==> src/rtl/fetch_pc_sequencer_if.sv <==
// Instruction-memory request/acknowledge channel between the fetch sequencer and IMEM.
interface fetch_pc_sequencer_if #(
  parameter int unsigned WordSize = 32
);
  logic                imem_req;
  logic [WordSize-1:0] imem_addr;
  logic                imem_ack;
  logic [WordSize-1:0] imem_rdata;

  modport master (output imem_req, imem_addr, input imem_ack, imem_rdata);
  modport slave  (input imem_req, imem_addr, output imem_ack, imem_rdata);
endinterface

==> src/rtl/fetch_pc_sequencer.sv <==
// Fetch PC owner: issues IMEM requests, applies taken-branch redirects and drains
// wrong-path requests before resuming at the target; misaligned targets halt fetch.
module fetch_pc_sequencer #(
  parameter int unsigned          WordSize   = 32,
  parameter logic [WordSize-1:0]  ResetVec   = '0,
  parameter int unsigned          InstrBytes = 4
) (
  input  logic                clk,
  input  logic                rst,
  fetch_pc_sequencer_if.master imem,
  input  logic                ex_valid,
  input  logic                branch_taken,
  input  logic [WordSize-1:0] branch_addr,
  input  logic                stall,
  output logic                if_valid,
  output logic [WordSize-1:0] if_instr,
  output logic [WordSize-1:0] if_pc,
  output logic                flush,
  output logic                misalign
);

  typedef enum logic [1:0] {IDLE, FETCH, DRAIN, HALT} state_t;

  state_t              state_q, state_d;
  logic [WordSize-1:0] pc_q, pc_d;
  logic [WordSize-1:0] held_addr_q;
  logic                outstanding_q;
  logic                req;
  logic                deliver;
  logic                redir;
  logic                target_ok;
  logic                waiting;

  assign redir     = ex_valid & branch_taken & (state_q != HALT);
  assign target_ok = (branch_addr[1:0] == 2'b00);
  assign flush     = redir;
  assign waiting   = req & ~imem.imem_ack;

  // A request already on the bus keeps its address even after pc has moved to a redirect target.
  assign imem.imem_addr = outstanding_q ? held_addr_q : pc_q;
  assign imem.imem_req  = req;

  always_comb begin
    state_d = state_q;
    pc_d    = pc_q;
    req     = 1'b0;
    deliver = 1'b0;
    unique case (state_q)
      IDLE: begin
        state_d = FETCH;
        if (redir) begin
          if (target_ok) pc_d = branch_addr;
          else           state_d = HALT;
        end
      end
      FETCH: begin
        req = outstanding_q | ~stall;
        if (redir) begin
          if (target_ok) begin
            pc_d = branch_addr;
            if (req & ~imem.imem_ack) state_d = DRAIN;
          end else begin
            state_d = HALT;
          end
        end else if (req & imem.imem_ack) begin
          pc_d    = pc_q + WordSize'(InstrBytes);
          deliver = 1'b1;
        end
      end
      DRAIN: begin
        req = 1'b1;
        if (redir & ~target_ok)  state_d = HALT;
        else if (imem.imem_ack)  state_d = FETCH;
        if (redir & target_ok)   pc_d = branch_addr;
      end
      HALT: begin
        req = outstanding_q;
      end
      default: begin
        state_d = IDLE;
      end
    endcase
  end

  always_ff @(posedge clk) begin
    if (rst) begin
      state_q       <= IDLE;
      pc_q          <= ResetVec;
      outstanding_q <= 1'b0;
      held_addr_q   <= '0;
      if_valid      <= 1'b0;
      if_instr      <= '0;
      if_pc         <= '0;
      misalign      <= 1'b0;
    end else begin
      state_q       <= state_d;
      pc_q          <= pc_d;
      outstanding_q <= waiting;
      if (waiting) held_addr_q <= imem.imem_addr;
      if_valid      <= deliver;
      if (deliver) begin
        if_instr <= imem.imem_rdata;
        if_pc    <= imem.imem_addr;
      end
      if (redir & ~target_ok) misalign <= 1'b1;
    end
  end

endmodule
==> src/flat_wrapper.sv <==
// flat-port wrapper written by rule: the top's interface ports become plain ports
module fetch_pc_sequencer_flat 
#(
  parameter int unsigned          WordSize   = 32,
  parameter logic [WordSize-1:0]  ResetVec   = '0,
  parameter int unsigned          InstrBytes = 4
)
  (clk, rst, ex_valid, branch_taken, branch_addr, stall, if_valid, if_instr, if_pc, flush, misalign, imem_imem_req, imem_imem_addr, imem_imem_ack, imem_imem_rdata);
  fetch_pc_sequencer_if #(.WordSize(WordSize)) imem_i ();
  input  logic clk;
  input  logic rst;
  input  logic ex_valid;
  input  logic branch_taken;
  input  logic [WordSize-1:0] branch_addr;
  input  logic stall;
  output logic if_valid;
  output logic [WordSize-1:0] if_instr;
  output logic [WordSize-1:0] if_pc;
  output logic flush;
  output logic misalign;
  output wire logic [$bits(imem_i.imem_req)-1:0] imem_imem_req;
  output wire logic [$bits(imem_i.imem_addr)-1:0] imem_imem_addr;
  input wire logic [$bits(imem_i.imem_ack)-1:0] imem_imem_ack;
  input wire logic [$bits(imem_i.imem_rdata)-1:0] imem_imem_rdata;
  assign imem_imem_req = imem_i.imem_req;
  assign imem_imem_addr = imem_i.imem_addr;
  assign imem_i.imem_ack = imem_imem_ack;
  assign imem_i.imem_rdata = imem_imem_rdata;
  fetch_pc_sequencer #(.WordSize(WordSize), .ResetVec(ResetVec), .InstrBytes(InstrBytes)) u_core (.clk(clk), .rst(rst), .imem(imem_i), .ex_valid(ex_valid), .branch_taken(branch_taken), .branch_addr(branch_addr), .stall(stall), .if_valid(if_valid), .if_instr(if_instr), .if_pc(if_pc), .flush(flush), .misalign(misalign));
endmodule
==> config.mk <==
export PLATFORM = ihp-sg13g2
export DESIGN_NAME = fetch_pc_sequencer_flat
export DESIGN_NICKNAME = d
export VERILOG_FILES = /design/src/rtl/fetch_pc_sequencer_if.sv /design/src/rtl/fetch_pc_sequencer.sv /design/src/flat_wrapper.sv
export SDC_FILE = /design/constraint.sdc
export NUM_CORES = 1
export LEC_CHECK = 0
export BUFFER_PORTS_ARGS = -buffer_cell sg13g2_buf_2
export CORE_MARGIN = 18
export CORE_UTILIZATION = 50
export DETAILED_ROUTE_END_ITERATION = 10
export GPL_TIMING_DRIVEN = 0
export MAX_ROUTING_LAYER = Metal4
export PLACE_DENSITY = 0.75
export SYNTH_ARGS = -nofsm -noshare
export SYNTH_HDL_FRONTEND = slang
export SYNTH_SLANG_ARGS = --single-unit
==> constraint.sdc <==
create_clock -name clk -period 2.87 [get_ports clk]
set_input_delay 0.4305 -clock clk [delete_from_list [all_inputs] [get_ports clk]]
set_output_delay 0.4305 -clock clk [all_outputs]
set_load 0.1 [all_outputs]
======== After elaboration in Yosys (flattened, before gate mapping) ========
Index checks and enable logic that the tools add are counted.
storage, ports and cells
  bits in registers ....................... 133
  input port bits ......................... 70
  output and inout port bits .............. 100
  word-level logic and storage cells ...... 54
cells by class
  add/sub/neg operators ................... 1
  equality and inequality tests ........... 10
  multiplexer cells ....................... 19
  bitwise operators ....................... 11
  reduce and logical (&&, ||, !) cells .... 5
operators by type and width
  operator                                               number
  2-to-1 mux 32 bit                                      6
  one-hot mux 32 bit (3 select lines)                    1
  adder 32 x 3 -> 32 bit, second input constant          1
  2-to-1 mux 2 bit                                       7
  AND reduction 4 bit                                    2
  bitwise AND 1 bit                                      7
  inequality test 2 x 1 -> 1 bit, second input constant  3
  one-hot mux 2 bit (3 select lines)                     1
  equality test 2 bit, second input constant             2
  zero test 2 bit                                        2
  2-to-1 mux 1 bit                                       3
  inequality test 3 x 1 -> 1 bit, second input constant  1
  inequality test 3 x 2 -> 1 bit, second input constant  1
  inequality test 3 bit, second input constant           1
  inverter 1 bit                                         3
  one-hot mux 1 bit (3 select lines)                     1
  nonzero test 3 bit                                     1
  equality test 2 x 1 -> 1 bit, second input constant    1
  inequality test 2 bit, second input constant           1
  bitwise OR 1 bit                                       1

======== Logic depth before layout (Yosys ltp) ========
Gate-level depths: netlist (run 1).
  word-level depth ........................ 7
  mapped depth ............................ 10
  mapped depth without buffers ............ 7

======== Least setup slack after synthesis (run 1) ========
No wires, ideal clock.
  kind .................................... input to output
  from .................................... input branch_taken
  to ...................................... output flush
  data arrival time ....................... 1.310 ns
  data required time ...................... 2.440 ns
  slack ................................... 1.130 ns
  stages .................................. 5
  path buffers ............................ 2
  cells stage by stage .................... and2_1 -> buf_1 -> nand2_1 -> inv_1 -> buf_1
on the way
  word-level cells in the longest chain between the ends .. 2
ends and longest elaborated chain
  item                             RTL line                  RTL
  start: declaration               flat_wrapper.sv:13        input logic branch_taken;
  bitwise AND 1 bit (2 in series)  fetch_pc_sequencer.sv:34  assign redir = ex_valid & branch_taken & (state_q != HALT);
  end: declaration                 flat_wrapper.sv:19        output logic flush;
No other way between the ends.

======== Final worst setup path (run 1) ========
  from .................................... register u_core.outstanding_q
  to ...................................... register u_core.if_instr[28]
on the way
  word-level cells in the longest chain between the ends .. 5
ends and longest elaborated chain
  item                      RTL line                   RTL
  start: declaration        fetch_pc_sequencer.sv:27   logic outstanding_q;
  start signal: assignment  fetch_pc_sequencer.sv:98   outstanding_q <= waiting;
  bitwise OR 1 bit          fetch_pc_sequencer.sv:57   req = outstanding_q | ~stall;
  bitwise AND 1 bit         fetch_pc_sequencer.sv:65   end else if (req & imem.imem_ack) begin
  2-to-1 mux 1 bit          fetch_pc_sequencer.sv:65
  2-to-1 mux 1 bit          fetch_pc_sequencer.sv:58   if (redir) begin
  2-to-1 mux 1 bit          fetch_pc_sequencer.sv:48   unique case (state_q)
  end signal: assignment    fetch_pc_sequencer.sv:102  if_instr <= imem.imem_rdata;
  end: declaration          fetch_pc_sequencer.sv:16   output logic [WordSize-1:0] if_instr,
No other way between the ends.
A chain may end at the register's enable or synchronous reset.

==> qor.csv, run 1 <==
stage,metric,value,unit
sta,hold_slack,238,ps
sta,finClkSkew,7.92,ps
clock_network,htreeDepth,5,
floorplanning,fp-row-count,43,
grt,grt_pass1_vias,7885,
critical_path,crit_start,u_core.outstanding_q$_SDFF_PP0_,
final_layout,fin_area,0.0181,mm²
critical_path,crit_chain,buf_2 -> buf_1 -> nand2b_1 -> and2_1 -> buf_1 -> and2_1 -> buf_2 -> buf_2 -> buf_1 -> buf_2 -> buf_1 -> nand2_1 -> a21oi_1,
route,vias_per_cell,5.90,
route,wl_metal4,2420,µm
route,routedWlPerCell,28.1,µm
route,vias,7884,
logic_synthesis,ys_seq_elements,133,
floorplanning,die_h,201,µm
logic_synthesis,yosys_warnings,1,
route,ant_nets,0,
power_and_ir_drop,powerDensity,326,mW/mm²
critical_path,crit_required,3100,ps
power_and_ir_drop,leakage,0.654,µW
grt,track_usage,0.169,
clock_network,clk_pin_slew_worst_paths,30,ps
final_layout,drive_gt1_frac,0.189,
power_and_ir_drop,report.power.total,5890,µW
critical_path,reg2reg_from,u_core.outstanding_q$_SDFF_PP0_,
critical_path,critPathMaxFanout,8,
clock_network,cts_buffers,49,
sta,setup_slack,588,ps
sta,slew_violations,0,
floorplanning,initial_core_util,0.510,
clock_network,cts_setup_buffers,0,
clock_network,cts_tree,built,
grt,grt_antenna_before_repair,0,
logic_synthesis,syn_inst,923,
floorplanning,fp.dieW,201,µm
sta,worst_pin_slew,397,ps
clock_network,root_buffer,buf_8,
sta,setup_viol,0,
final_layout,diodes,0,
logic_synthesis,synth.cell_area,0.0136,mm²
critical_path,crit_path_max_incr_delay,230,ps
critical_path,worstPathArrival,2510,ps
route,wirelength_metal2,18100,µm
floorplanning,core-area,0.0268,mm²
run,maxCapViolations,0,
place,dp_slack,601,ps
sta,post-route-period-util,0.795,
route,drt_iter0_markers,529,
critical_path,start_kind,flip-flop,
place,place.gp.congestion,0.624,
sta,max_freq,438,MHz
place,io_buffers,168,
min_path,min_path_type,in2reg,
critical_path,worst-path-buf-inv,8,
final_layout,layout.nets,1404,
critical_path,endpoint_kind,flip-flop,
logic_synthesis,synth_top_area_cell,dfrbpq_1,
floorplanning,num_tap_cells,0,
floorplanning,io_pins,170,
critical_path,cpMaxStageDelayCell,buf_1,
sta,rsz0062_at_grt,false,
critical_path,crit_type,reg2reg,
logic_synthesis,synth.distinct_cells,33,
status,failed_checks,max-fanout violations,
min_path,min_from,imem_imem_rdata[12],
grt,overflow,0,
clock_network,clock_path_buffers,3,
clock_network,clock_latency,370,ps
logic_synthesis,synth_ff_type,dfrbpq_1,
power_and_ir_drop,peakVddDrop,7150,µV
route,drt-total-wl,37500,µm
status,status,finished with violations,
critical_path,crit_family,buffers and inverters,
sta,tns,0,ps
clock_network,cts_resized,0,
final_layout,seqCellArea,0.00652,mm²
final_layout,fill_cells,1366,
clock_network,cts_hold_buf,0,
clock_network,cts_num_sinks,133,
place,dpl.hpwl,29600,µm
logic_synthesis,synth.area.top_cells,"dfrbpq_1 (48%), nor2_1 (9.4%), nand2_1 (5.7%)",
route,first_pass_iters,4,
logic_synthesis,synth_top_area_share,0.478,
logic_synthesis,yosysSeqAreaShare,0.478,
sta,hold_violations,0,
route,drc,0,
place,post_dp_cell_area,0.0166,mm²
floorplanning,die-area,0.0405,mm²
route,dr_wl_metal3,17000,µm
sta,min_period,2280,ps
grt,grt_max_degree,17,
final_layout,multiInputGateArea,0.00622,mm²
logic_synthesis,syn_area_per_cell,14.8,µm²
sta,drv_fanout,1,
final_layout,syn_to_final_growth,32.6,%
sta,relSlewSlack,0.842,
grt,grt_pass1_wl,55800,µm
==> path summary, 6_finish.rpt <==
path / slack [ps] / depth (start not counted) / to
setup / recovery: 590 / 13 / u_core.if_instr[28]$_SDFFE_PP0P_
setup reg to reg: 590 / 13 / u_core.if_instr[28]$_SDFFE_PP0P_
hold / removal: 240 / 3 / u_core.if_instr[12]$_SDFFE_PP0P_
hold reg to reg: 270 / 1 / u_core.pc_q[1]$_SDFFE_PP0P_
==> per-stage QoR <==
| step | util | cells |
|---|---|---|
| detailed placement | 0.619 | 1283 |
| global placement | 0.602 | 1223 |
| floorplan | - | 1055 |
| finish | 0.676 | 1337 |
| CTS | 0.676 | 1337 |
| global route | 0.676 | 1337 |
==> cell type report <==
class | count | area share
timing repair buffer | 228 | 0.108
clock buffer | 49 | 0.0832
clock inverter | 5 | 0.00150
inverter | 21 | 0.00632
sequential | 133 | 0.360
buffer | 85 | 0.0432
tie | 133 | 0.0534
multi-input combinational | 683 | 0.344
==> registers in the layout, summed over array words and instances (netlist names) <==
name                  flops
u_core.if_pc             32
u_core.misalign           1
u_core.if_instr          32
u_core.held_addr_q       32
u_core.pc_q              32
u_core.state_q            2
u_core.outstanding_q      1
u_core.if_valid           1
==> layer usage <==
| metal | part of all wire | track usage |
|---|---|---|
| Metal4 | 0.064 | 0.00712 |
| Metal5 | 0 | - |
| Metal2 | 0.48 | 0.295 |
| Metal3 | 0.45 | 0.198 |
==> report_power, final <==
group	internal, µW	total, µW	switching, µW
Combinational	228	837	610
Sequential	2650	2690	41.3
Clock	1650	2370	710
Total	4530	5890	1360
==> synth_stat cells (11+ instances only) <==
cell      count
buf_2        18
nand3_1      18
nand2b_1     13
a21oi_1      78
a221oi_1     13
o21ai_1      83
dfrbpq_1    133
nor2_1      176
a21o_1       12
a22oi_1      14
buf_1        55
nor3_1       84
nand2_1     108
mux2_1       24
and2_1       11
inv_1        21
==> kinds of logic after synthesis <==
group,synth area share
and+or+nand+nor,0.270
AOI/OAI and AO/OA,0.143
DFF,0.478
other,0.000532
muxes,0.0334
buffers and inverters,0.0657
xor gates and xnor gates,0.00958
==> cell usage in the layout, fill, tap and decap left out, types with 2 or more instances in the layout <==
| cell | synthesis | final |
|---|---|---|
| nand3b_1 | 4 | 4 |
| tiehi | 1 | 133 |
| o21ai_1 | 83 | 83 |
| nor4_1 | 8 | 8 |
| or2_1 | 3 | 3 |
| buf_1 | 55 | 115 |
| a22oi_1 | 14 | 14 |
| buf_16 | 0 | 16 |
| a221oi_1 | 13 | 13 |
| buf_8 | 5 | 38 |
| xnor2_1 | 8 | 8 |
| nand2_1 | 108 | 108 |
| and2_1 | 11 | 11 |
| buf_2 | 18 | 186 |
| buf_4 | 7 | 7 |
| nand2b_1 | 13 | 13 |
| nand4_1 | 10 | 10 |
| nor3_1 | 84 | 84 |
| a21oi_1 | 78 | 78 |
| nand3_1 | 18 | 18 |
| mux2_1 | 24 | 24 |
| and3_1 | 3 | 3 |
| dfrbpq_1 | 133 | 133 |
| a21o_1 | 12 | 12 |
| nor4_2 | 3 | 3 |
| nor2_1 | 176 | 176 |
| nor2b_1 | 3 | 3 |
| and4_1 | 2 | 2 |
| inv_1 | 21 | 26 |
==> worst register-to-register path, stage by stage (launching register included) <==
cell,delay [ps]
dfrbpq_1,170
buf_2,90
buf_1,220
nand2b_1,170
and2_1,100
buf_1,190
and2_1,140
buf_2,150
buf_2,130
buf_1,230
buf_2,180
buf_1,200
nand2_1,90
a21oi_1,80
Note: power is estimated with default switching activity, not from simulation.
==> inputs of run 2 (changes only) <==
--- a/config.mk
+++ b/config.mk
@@ -11,7 +11,7 @@
 export DETAILED_ROUTE_END_ITERATION = 10
 export GPL_TIMING_DRIVEN = 0
 export MAX_ROUTING_LAYER = Metal4
-export PLACE_DENSITY = 0.75
+export PLACE_DENSITY = 0.78
 export SYNTH_ARGS = -nofsm -noshare
 export SYNTH_HDL_FRONTEND = slang
 export SYNTH_SLANG_ARGS = --single-unit
==> constraint.sdc (replaced) <==
create_clock -name clk -period 2 [get_ports clk]
set_input_delay 0.3 -clock clk [delete_from_list [all_inputs] [get_ports clk]]
set_output_delay 0.3 -clock clk [all_outputs]
set_load 0.1 [all_outputs]
==> run 2 against run 1 <==
The run still ends with max-fanout violations unresolved. Die area is the same. Sequential share of layout area down 0.13 points. Clock skew up 12 ps. Register-to-register slack got worse by 480 ps. Non-clock buffer count increased by 2. Largest cell class unchanged. Via count decreased by 0.76%. Core utilization increased by 0.24 points. Sequential power increased by 43%. Critical path depth decreased by 7. Combinational power is 45% higher. Hold slack worse by 140 ps. Highest routed layer unchanged. Global-route usage decreased by 0.14 points.
==> qor.csv, run 2 (synthesis results as in run 1) <==
stage,metric,value,unit
critical_path,crit_chain,buf_2 -> buf_2 -> buf_1 -> buf_1 -> o21ai_1 -> buf_2,
clock_network,root_buffer,buf_8,
critical_path,crit_top_cell,buf_2,
clock_network,cts_hold_buf,0,
floorplanning,die_h,201,µm
place,dp_cells,1283,
place,post_dp_cell_area,0.0166,mm²
sta,rsz0062_at_grt,false,
final_layout,drive_gt1_frac,0.199,
clock_network,clock_path_buffers,3,
grt,grt_antenna_before_repair,0,
grt,overflow,0,
route,vias,7824,
final_layout,diodes,0,
critical_path,critPathMaxFanout,8,
power_and_ir_drop,p_sw,1940,µW
final_layout,fin_cells,1339,
clock_network,cts_num_sinks,133,
power_and_ir_drop,seq_power_share,0.457,
sta,max_freq,520,MHz
clock_network,clock_latency,380,ps
floorplanning,num_tap_cells,0,
sta,hold_violations,0,
place,place.gp.congestion,0.630,
final_layout,layout.nets,1406,
route,drt-total-wl,37300,µm
min_path,min_path_cells,3,
grt,grt_pass1_wl,55500,µm
critical_path,reg2reg_to,u_core.if_instr[23]$_SDFFE_PP0P_,
floorplanning,initial_core_util,0.510,
critical_path,r2r_setup_slack,110,ps
route,routedWlPerCell,27.8,µm
sta,setup_viol,0,
sta,drv_fanout,1,
sta,worst_pin_slew,401,ps
sta,relSlewSlack,0.840,
min_path,hold_path_end,u_core.if_instr[28]$_SDFFE_PP0P_,
power_and_ir_drop,powerDensity,465,mW/mm²
final_layout,syn_to_final_growth,33.1,%
sta,min_period,1920,ps
critical_path,start_kind,flip-flop,
power_and_ir_drop,combPwrFrac,0.143,
clock_network,cts_tree,built,
clock_network,htreeDepth,5,
floorplanning,fp-row-count,43,
grt,grt_max_degree,17,
route,vias_per_cell,5.84,
route,drc,0,
status,failed_checks,max-fanout violations,
grt,grt_pass1_vias,7804,
power_and_ir_drop,intPower,6510,µW
critical_path,crit_required,1700,ps
critical_path,endpoint_kind,primary output,
final_layout,layout_commonest_cell,buf_2,
final_layout,fill_cells,1366,
power_and_ir_drop,peakVddDrop,10800,µV
route,ant_nets,0,
route,drt_iter0_markers,586,
run,maxCapViolations,0,
floorplanning,die-area,0.0405,mm²
min_path,min_from,imem_imem_rdata[28],
critical_path,reg2reg_depth,12,
final_layout,utilization,0.678,
critical_path,worstPathArrival,1620,ps
power_and_ir_drop,power.share.clock,0.400,
clock_network,cts_buffers,49,
final_layout,layout_common_cells,"buf_2 (193), nor2_1 (176), dfrbpq_1 (133), tiehi (133), nand2_1 (107)",
critical_path,crit_type,reg2out,
place,dpl.hpwl,29700,µm
min_path,min_path_type,in2reg,
sta,post-route-period-util,0.961,
power_and_ir_drop,leakage,0.646,µW
place,io_buffers,168,
clock_network,clk_pin_slew_worst_paths,30,ps
floorplanning,core-area,0.0268,mm²
power_and_ir_drop,swShare,0.230,
critical_path,cpMaxStageDelayCell,buf_2,
critical_path,reg2reg_from,u_core.outstanding_q$_SDFF_PP0_,
grt,track_usage,0.168,
floorplanning,io_pins,170,
status,status,finished with violations,
route,first_pass_iters,5,
final_layout,fin_area,0.0182,mm²
sta,slew_violations,0,
sta,finClkSkew,19.5,ps
critical_path,crit_path_max_incr_delay,280,ps
floorplanning,fp.dieW,201,µm
## run 2: cell types whose count changed in the layout (fill, tap and decap cells not counted)
cell | previous run | this run
nand2b_2 | 0 | 1
buf_1 | 115 | 106
nand2_1 | 108 | 107
buf_4 | 7 | 11
buf_2 | 186 | 193
nand2b_1 | 13 | 12
nand2_2 | 1 | 2
## run 2: repair_timing
action / 4_1_cts / 5_1_grt
setup buffers: 0 / 3
hold endpoints to repair: 0 / 0
pin swaps: 0 / 1
endpoints found under the setup margin: 46 / 45
gates resized for setup: 6 / 11
## run 2: layout make-up
type	count	area, µm²	area share
plain buffers	84	775	0.0427
multi-input cells	683	6230	0.343
clock inverters	5	27.2	0.00150
repair buffers	231	2020	0.111
inverters	21	114	0.00630
tie cells	133	965	0.0532
clock buffers	49	1500	0.0829
flip-flops and latches	133	6520	0.359
## run 2: worst max-delay path by stage
stage,from,endpoint,slack (ps),cells after the start
2_1_floorplan,u_core.outstanding_q$_SDFF_PP0_,u_core.held_addr_q[20]$_SDFFE_PP0P_,360,5
3_5_place_dp,u_core.outstanding_q$_SDFF_PP0_,u_core.if_instr[23]$_SDFFE_PP0P_,-230,13
3_3_place_gp,branch_taken,flush,160,7
4_1_cts,u_core.outstanding_q$_SDFF_PP0_,u_core.if_pc[25]$_SDFFE_PP0P_,10,13
6_report,u_core.outstanding_q$_SDFF_PP0_,imem_imem_addr[22],80,6
5_1_grt,u_core.outstanding_q$_SDFF_PP0_,u_core.if_instr[23]$_SDFFE_PP0P_,2,12
## run 2: power groups by stage
stage                     Clock (µW)  Combinational (µW)  Sequential [µW]
final                           3380                1210             3860
after global routing            3540                1290             3870
after CTS                       3390                1180             3860
after detailed placement           0                1180             3890
after global placement             0                1130             3880
after floorplan                    0                 673             4040
## run 2: critical path, delay by kind of cell (launching register included)
kind / cells / cell delay [ps]
buf+inv: 5 / 840
compound gates: 1 / 250
flops: 1 / 170
## run 2: layer usage
metal	part of all wire	wire length, µm	vias to the layer above	GRT usage
Metal1	-	-	3952	-
Metal2	0.50	18700	3565	0.297
Metal3	0.44	16400	307	0.194
Metal4	0.058	2150	0	0.00504
Metal5	0	0	-	-
## run 2: metrics by stage
step                      total power [µW]  setup slack (ps)  setup TNS (ps)  hold slack [ps]
after floorplan                       4720               356               0              254
after global placement                5010               158               0              269
after detailed placement              5070              -229           -3340              273
after CTS                             8440              10.6               0             70.9
after global routing                  8700              2.36               0             45.7
final                                 8450              77.6               0             95.0
==> inputs of run 3 (changes only) <==
--- a/config.mk
+++ b/config.mk
@@ -9,7 +9,6 @@
 export CORE_MARGIN = 18
 export CORE_UTILIZATION = 50
 export DETAILED_ROUTE_END_ITERATION = 10
-export GPL_TIMING_DRIVEN = 0
 export MAX_ROUTING_LAYER = Metal4
 export PLACE_DENSITY = 0.78
 export SYNTH_ARGS = -nofsm -noshare
==> run 3 against run 2 <==
Largest cell class unchanged. Fmax is 6.2% higher. Critical endpoint is now imem_imem_addr[20]. Core utilization is 1.8 points lower. Critical path type unchanged. Highest routed layer unchanged. Global-route usage shrank 2.1 points. Sequential share of layout area grew 0.98 points. Cell count down 3.6%. The run still ends with max-fanout violations unresolved. Count of clock-buffer cells in the layout did not move.
==> qor.csv, run 3 (synthesis results as in run 1) <==
stage,metric,value,unit
status,failed_checks,max-fanout violations,
sta,setup_viol,0,
sta,relSlewSlack,0.791,
place,io_buffers,169,
power_and_ir_drop,swShare,0.224,
power_and_ir_drop,seq_power_share,0.466,
route,ant_nets,0,
route,first_pass_iters,4,
floorplanning,fp-row-count,43,
run,maxCapViolations,0,
min_path,min_path_cells,3,
route,drc,0,
final_layout,fill_cells,1388,
route,vias,7418,
sta,drv_fanout,1,
floorplanning,die_h,201,µm
grt,grt_max_degree,17,
critical_path,crit_type,reg2out,
floorplanning,core-area,0.0268,mm²
floorplanning,initial_core_util,0.510,
power_and_ir_drop,power.share.clock,0.401,
sta,tns,0,ps
power_and_ir_drop,leakage,0.669,µW
route,vias_per_cell,5.75,
route,drt-total-wl,32700,µm
grt,grt_pass1_wl,49900,µm
grt,grt_pass1_vias,7460,
clock_network,cts_buffers,49,
grt,overflow,0,
min_path,min_from,imem_imem_rdata[10],
critical_path,start_kind,flip-flop,
critical_path,worstPathArrival,1510,ps
critical_path,endpoint_kind,primary output,
power_and_ir_drop,combPwrFrac,0.133,
clock_network,root_buffer,buf_8,
final_layout,fin_area,0.0177,mm²
power_and_ir_drop,report.power.total,8340,µW
min_path,hold_path_end,u_core.if_instr[10]$_SDFFE_PP0P_,
final_layout,syn_to_final_growth,29.6,%
clock_network,clock_latency,370,ps
clock_network,cts_num_sinks,133,
clock_network,htreeDepth,5,
critical_path,r2r_setup_slack,360,ps
sta,rsz0062_at_grt,false,
sta,finClkSkew,12.9,ps
power_and_ir_drop,peakVddDrop,15300,µV
critical_path,reg2reg_depth,6,
power_and_ir_drop,powerDensity,472,mW/mm²
clock_network,clk_pin_slew_worst_paths,20,ps
critical_path,reg2reg_to,u_core.pc_q[31]$_SDFFE_PP0P_,
clock_network,cts_tree,built,
place,dpl.hpwl,25800,µm
floorplanning,num_tap_cells,0,
place,post_dp_cell_area,0.0161,mm²
clock_network,clock_path_buffers,3,
final_layout,layout_commonest_cell,buf_2,
floorplanning,io_pins,170,
power_and_ir_drop,intPower,6470,µW
clock_network,cts_setup_buffers,0,
place,place.gp.congestion,0.640,
final_layout,layout_common_cells,"buf_2 (178), nor2_1 (176), dfrbpq_1 (133), tiehi (133), nand2_1 (108)",
power_and_ir_drop,p_sw,1860,µW
route,routedWlPerCell,25.3,µm
sta,worst_pin_slew,524,ps
status,status,finished with violations,
critical_path,reg2reg_from,u_core.pc_q[12]$_SDFFE_PP0P_,
final_layout,drive_gt1_frac,0.185,
clock_network,cts_hold_buf,0,
sta,slew_violations,0,
final_layout,layout.nets,1358,
floorplanning,die-area,0.0405,mm²
grt,grt_antenna_before_repair,0,
sta,min_period,1810,ps
min_path,min_path_type,in2reg,
sta,post-route-period-util,0.905,
critical_path,crit_required,1700,ps
final_layout,diodes,0,
sta,max_freq,553,MHz
critical_path,critPathMaxFanout,8,
floorplanning,fp.dieW,201,µm
grt,track_usage,0.147,
clock_network,cts_resized,0,
route,drt_iter0_markers,410,
sta,hold_violations,0,
-- run 3: cell count changes in the layout (fill, tap and decap cells not counted), sizes merged --
cell / before / now
buf: 364 / 316
-- run 3: how the worst max path moves through the flow --
stage	startpoint	end	slack, ps	cells past startpoint
after floorplan	u_core.outstanding_q$_SDFF_PP0_	u_core.held_addr_q[20]$_SDFFE_PP0P_	360	5
after global placement	branch_taken	u_core.if_pc[19]$_SDFFE_PP0P_	370	8
after detailed placement	branch_taken	u_core.if_pc[19]$_SDFFE_PP0P_	340	8
after CTS	u_core.outstanding_q$_SDFF_PP0_	imem_imem_addr[19]	100	5
after global routing	u_core.outstanding_q$_SDFF_PP0_	imem_imem_addr[20]	70	6
final	u_core.outstanding_q$_SDFF_PP0_	imem_imem_addr[20]	190	6
-- run 3: per-stage QoR --
stage          hold slack, ps  instances  setup WS (ps)   util
2_1_floorplan             254       1055            356      -
3_3_place_gp              268       1237            375  0.602
3_5_place_dp              271       1237            344  0.602
4_1_cts                  70.0       1291            105  0.660
5_1_grt                  48.0       1291           69.9  0.660
6_report                 99.6       1291            190  0.660
-- run 3: cell type report --
class                           instances  area [µm²]  area share
Clock buffer                           49        1500      0.0851
Clock inverter                          5        27.2     0.00154
Inverter                               21         114     0.00647
Multi-Input combinational cell        683        6220       0.352
Sequential cell                       133        6520       0.369
Tie cell                              133         965      0.0546
Timing Repair Buffer                  267        2320       0.131
-- run 3: critical path, cell delays in order (launching register included) --
cell and delay (ps):
dfrbpq_1 220, buf_1 180, buf_1 170, buf_2 160, nand2_1 80, o21ai_1 80
buf_2 260
-- run 3: power groups by stage --
stage	registers, µW	clock network [µW]	logic [µW]
floorplan	4040	0	673
global placement	3910	0	1080
detailed placement	3910	0	1090
CTS	3890	3370	1090
global route	3900	3500	1180
finish	3890	3340	1100
-- run 3: routing by layer --
layer   track usage  wire, µm  vias up
Metal1            -         -     3849
Metal2        0.256     16600     3362
Metal3        0.176     15100      207
Metal4      0.00197      1020        0
Metal5            -         0        -
